--- config.mk ---
export PLATFORM = asap7
export DESIGN_NAME = branch_resolve
export DESIGN_NICKNAME = d
export VERILOG_FILES = /design/src/rtl/branch_resolve.sv
export SDC_FILE = /design/constraint.sdc
export NUM_CORES = 1
export LEC_CHECK = 0
export BUFFER_PORTS_ARGS = -buffer_cell BUFx3_ASAP7_75t_R
export CAP_MARGIN = 0
export CORE_MARGIN = 0.75
export CORE_UTILIZATION = 55
export CORNER = BC
export DETAILED_ROUTE_END_ITERATION = 10
export PLACE_DENSITY = 0.83
export REMOVE_ABC_BUFFERS = 1
export SETUP_SLACK_MARGIN = 30.0
export SLEW_MARGIN = 20
export SYNTH_ARGS = -nofsm -noshare
export SYNTH_HDL_FRONTEND = slang
export SYNTH_SLANG_ARGS = --single-unit
--- constraint.sdc ---
# times in ps, capacitances in fF
create_clock -name CLK -period 580 [get_ports CLK]
set_input_delay 58 -clock CLK [delete_from_list [all_inputs] [get_ports CLK]]
set_output_delay 58 -clock CLK [all_outputs]
set_load 1 [all_outputs]
--- src/rtl/branch_resolve.sv ---
// Branch resolution queue: tracks in-flight predicted branches in fetch order,
// compares each against its execute outcome, and produces the predictor
// update bundle, the fetch redirect and resolution statistics.
module branch_resolve #(
  parameter int unsigned DEPTH = 4
) (
  input  logic        CLK,
  input  logic        nRST,
  input  logic        push,
  input  logic [31:0] push_pc,
  input  logic        push_pred_taken,
  input  logic [31:0] push_pred_target,
  output logic        full,
  input  logic        res_valid,
  input  logic        res_taken,
  input  logic [31:0] res_target,
  output logic        empty,
  input  logic        flush,
  output logic        enable_res,
  output logic [31:0] pc_res,
  output logic        taken_res,
  output logic [31:0] bt_res,
  output logic        mispredict,
  output logic [31:0] redirect_pc,
  output logic [15:0] resolved_cnt,
  output logic [15:0] mispred_cnt
);

  localparam int unsigned PTR_W = (DEPTH > 1) ? $clog2(DEPTH) : 1;
  localparam int unsigned CNT_W = PTR_W + 1;
  localparam logic [CNT_W-1:0] FULL_CNT = CNT_W'(DEPTH);
  localparam logic [15:0] CNT_MAX = 16'hFFFF;

  // Entry storage (datapath only, no reset needed)
  logic [31:0] r_pc   [DEPTH];
  logic        r_pt   [DEPTH];
  logic [31:0] r_ptgt [DEPTH];

  logic [PTR_W-1:0] r_head;
  logic [PTR_W-1:0] r_tail;
  logic [CNT_W-1:0] r_count;

  logic        r_enable_res;
  logic [31:0] r_pc_res;
  logic        r_taken_res;
  logic [31:0] r_bt_res;
  logic        r_mispredict;
  logic [31:0] r_redirect_pc;
  logic [15:0] r_resolved_cnt;
  logic [15:0] r_mispred_cnt;

  logic        w_full;
  logic        w_empty;
  logic        w_res_fire;
  logic        w_push_fire;
  logic        w_mispred;
  logic        w_clear;
  logic [31:0] w_head_pc;
  logic        w_head_pt;
  logic [31:0] w_head_tgt;
  logic [31:0] w_redirect;

  // Occupancy decode, head entry read and resolution/push qualification
  always_comb begin
    w_full      = (r_count == FULL_CNT);
    w_empty     = (r_count == '0);
    w_head_pc   = r_pc[r_head];
    w_head_pt   = r_pt[r_head];
    w_head_tgt  = r_ptgt[r_head];
    w_res_fire  = res_valid && !w_empty && !flush;
    w_mispred   = w_res_fire &&
                  ((w_head_pt != res_taken) ||
                   (res_taken && (w_head_tgt != res_target)));
    w_clear     = flush || w_mispred;
    // A full queue still accepts a push when the head retires this cycle
    w_push_fire = push && !w_clear && (!w_full || w_res_fire);
    w_redirect  = res_taken ? res_target : (w_head_pc + 32'd4);
  end

  // Entry write at the tail
  always_ff @(posedge CLK) begin
    if (w_push_fire) begin
      r_pc[r_tail]   <= push_pc;
      r_pt[r_tail]   <= push_pred_taken;
      r_ptgt[r_tail] <= push_pred_target;
    end
  end

  // Pointers and occupancy; flush or mispredict empties the queue
  always_ff @(posedge CLK or negedge nRST) begin
    if (!nRST) begin
      r_head  <= '0;
      r_tail  <= '0;
      r_count <= '0;
    end else if (w_clear) begin
      r_head  <= '0;
      r_tail  <= '0;
      r_count <= '0;
    end else begin
      if (w_res_fire)  r_head <= r_head + PTR_W'(1);
      if (w_push_fire) r_tail <= r_tail + PTR_W'(1);
      case ({w_push_fire, w_res_fire})
        2'b10:   r_count <= r_count + CNT_W'(1);
        2'b01:   r_count <= r_count - CNT_W'(1);
        default: r_count <= r_count;
      endcase
    end
  end

  // Update bundle and redirect: single-cycle pulses, payload held otherwise
  always_ff @(posedge CLK or negedge nRST) begin
    if (!nRST) begin
      r_enable_res  <= 1'b0;
      r_pc_res      <= '0;
      r_taken_res   <= 1'b0;
      r_bt_res      <= '0;
      r_mispredict  <= 1'b0;
      r_redirect_pc <= '0;
    end else begin
      r_enable_res <= w_res_fire;
      r_mispredict <= w_mispred;
      if (w_res_fire) begin
        r_pc_res    <= w_head_pc;
        r_taken_res <= res_taken;
        r_bt_res    <= res_target;
      end
      if (w_mispred) r_redirect_pc <= w_redirect;
    end
  end

  // Saturating statistics counters
  always_ff @(posedge CLK or negedge nRST) begin
    if (!nRST) begin
      r_resolved_cnt <= '0;
      r_mispred_cnt  <= '0;
    end else begin
      if (w_res_fire && (r_resolved_cnt != CNT_MAX))
        r_resolved_cnt <= r_resolved_cnt + 16'd1;
      if (w_mispred && (r_mispred_cnt != CNT_MAX))
        r_mispred_cnt <= r_mispred_cnt + 16'd1;
    end
  end

  assign full         = w_full;
  assign empty        = w_empty;
  assign enable_res   = r_enable_res;
  assign pc_res       = r_pc_res;
  assign taken_res    = r_taken_res;
  assign bt_res       = r_bt_res;
  assign mispredict   = r_mispredict;
  assign redirect_pc  = r_redirect_pc;
  assign resolved_cnt = r_resolved_cnt;
  assign mispred_cnt  = r_mispred_cnt;

endmodule

==> results.yml <==
sta:
  min_period_ps: 656.4
  slew_headroom_pct: 3.460
  worst_pin_slew_ps: 308.9
  setup_ws_ps: -76.38
  fin_skew_ps: 9.255
  hold_violations: 0
  drv_slew: 0
  fin_crit_sh_pct: 113.2
  clock.fmax_ghz: 1.524
  setup_viol: 50
layout:
  layout_common_cells: "290 x AO21x1, 260 x DFFHQNx1, 259 x BUFx3"
  diodes: 0
  drive_above_1_share_pct: 33.28
  fin_nets: 2597
  finalNonFillerCells: 2675
  fin_area_um2: 322.2
  area_growth_syn_to_layout_pct: 13.77
  final_common_cell: "AO21x1"
worst_setup_path:
  crit_type: "flip-flop to flip-flop"
  cp-start-kind: "flip-flop"
  worst-r2r-cell-count: 13
  worstPathRequired_ps: 635
  endpoint_kind: "flip-flop"
  cp_max_fo: 100
  arrival_ps: 711
yosys:
  synthFlopType: "DFFHQNx1"
  yosysUniqueCellTypes: 37
  ys_seq_area_share_pct: 45.25
  synth_top_cell_area_share_pct: 26.77
  avgSynthCellArea_um2: 0.1327
  ys_warn_count: 1
  synth_area_leader_cell: "DFFHQNx1"
  syn_inst: 2134
  synth_area_leaders: "DFFHQNx1 27%, DFFASRHQNx1 18%, AO21x1 9.0%"
  syn_area_um2: 283.2
  ys_seq_elements: 398
  async_reset_ff_share_pct: 34.67
grt:
  grt_pass1_vias: 18240
  grt_use_m4_pct: 2.495
  grtUsagem2_pct: 31.57
  grt_use_m3_pct: 26.27
  grt_usage_pct: 12.80
  grt_max_degree: 188
  grt_overflow_total: 0
  top_usage_layer: "M2"
  grt_pass1_wl_um: 9714
pwr:
  power_frac_comb_pct: 42.4
  clkPwrFrac_pct: 15.2
  total_power_mw: 4.899
  p_int_mw: 3.346
  leakage_nw: 195.9
  switching_share_pct: 31.70
  power_switching_mw: 1.553
  power_frac_seq_pct: 42.4
  peakVddDrop_v: 0.004968
  powerDensity_nw_per_um2: 15210
clock_network:
  cts.sink_count: 398
  cts-root-buf: "BUFx8"
  clockBufferDepth: 3
  clk_latency_ps: 74
  htreeDepth: 1
  path_clk_slew_ps: 18
  cts_inserted_buffers: 21
  cts_tree: "built"
floorplanning:
  dieHeight_um: 24.19
  fp-row-count: 83
  core_um2: 508.3
  die_x_um: 24.19
  dieArea_um2: 585.2
  io_pins: 236
  initial_utilization_pct: 55.71
route:
  wire_per_inst_um: 2.406
  wl_um: 6436
  drc: 0
  dr.pass1.iters: 4
  vias: 20420
  postRouteAntennaNets: 0
  first_iter_violations: 441
  avgViaCountPerCell: 7.633
hold_path:
  min_path_type: "primary input to flip-flop"
  hold_depth: 2
outcome:
  violations: "negative setup slack"
  status: "finished with violations"
placement:
  port_buffers: 235
  gp_congestion: 0.5748
  place_ws_ps: 68.06
  post-dp-hpwl_um: 4180
  place_area_um2: 306.3
  dp.cells: 2547
job:
  max-cap-violations: 0
## state kept, by name, summed over array words and instances (netlist names)
name          count
taken_res         1
pc_res           32
r_head            2
r_pt              4
bt_res           32
redirect_pc      32
enable_res        1
r_pc            128
mispred_cnt      16
mispredict        1
r_count           3
r_ptgt          128
resolved_cnt     16
r_tail            2
## metal layers
layer  part of all wire [%]  wire [um]
M5                      2.6        168
M6                        0          0
M3                       49       3139
M4                       13        812
M2                       36       2315
M7                        0          0
## synthesized netlist by cell type (23+ instances only)
cell	count
AND2x2	110
AND4x1	72
AO21x1	290
BUFx2	118
BUFx3	23
DFFASRHQNx1	138
DFFHQNx1	260
INVx1	246
NAND2x1	209
NOR2x1	116
OA211x2	94
OA21x2	110
OAI21x1	80
OR2x2	54
OR3x1	51
XNOR2x2	55
## worst max-delay path, cell delays in order (launching register included)
cell,delay (ps)
DFFASRHQNx1,54
BUFx24,32
BUFx16f,29
AND2x4,46
AO21x1,17
XNOR2x2,18
OA211x2,22
AND4x1,16
AND4x1,19
AO21x2,36
BUFx12f,24
AO21x2,67
OR5x1,37
XNOR2x2,22
## cells by family after synthesis
logic type | count (synthesis) | share of synthesized area (%)
AO/OA/AOI/OAI | 607 | 21.62
AND/OR/NAND/NOR | 664 | 21.33
buffers and inverters | 396 | 7.939
other | 1 | 0.01545
flip-flops | 398 | 45.25
XOR/XNOR | 68 | 3.851
## worst paths after layout
kind                                      start              end  slack [ps]
max                                   r_head[0]  mispred_cnt[10]         -76
min                        push_pred_target[15]    r_ptgt[0][15]           1
max reg2reg                           r_head[0]  mispred_cnt[10]         -76
min reg2reg                       r_ptgt[0][19]    r_ptgt[0][19]          35
max in group asynchronous                  nRST        pc_res[5]         483
min in group asynchronous                  nRST       r_count[1]           2
## repair_timing
action / 4_1_cts / 5_1_grt
resized for setup: 0 / 6
setup buffers: 0 / 12
setup endpoints to repair: 0 / 188
hold buffers: 48 / 25
hold endpoints to repair: 77 / 39
## cell type report
class,instances,area (um2)
clock inverters,8,0.6561
well taps,166,4.841
repair buffers,345,30.92
clock buffers,30,7.684
inverters,248,10.92
fillers,2525,186.1
multi-input cells,1342,133.0
flip-flops and latches,398,128.1
tie cells,138,6.036
## power groups by stage
stage,Combinational (mW),Clock (mW),Sequential (mW)
after floorplan,1.71,0,2.13
after global routing,2.16,0.774,2.10
after global placement,2.00,0,2.11
after CTS,2.04,0.747,2.08
final,2.07,0.745,2.08
after detailed placement,2.03,0,2.11
## per-stage QoR
step	util [%]	hold slack (ps)	TNS [ps]
final	63.39	1.327	-1556
after global routing	63.39	-0.06588	-265.9
after CTS	62.59	0.02823	0
after detailed placement	60.26	34.78	0
after global placement	60.26	34.41	0
after floorplan	-	33.70	-245966
Power figures use the tool's default switching activity.
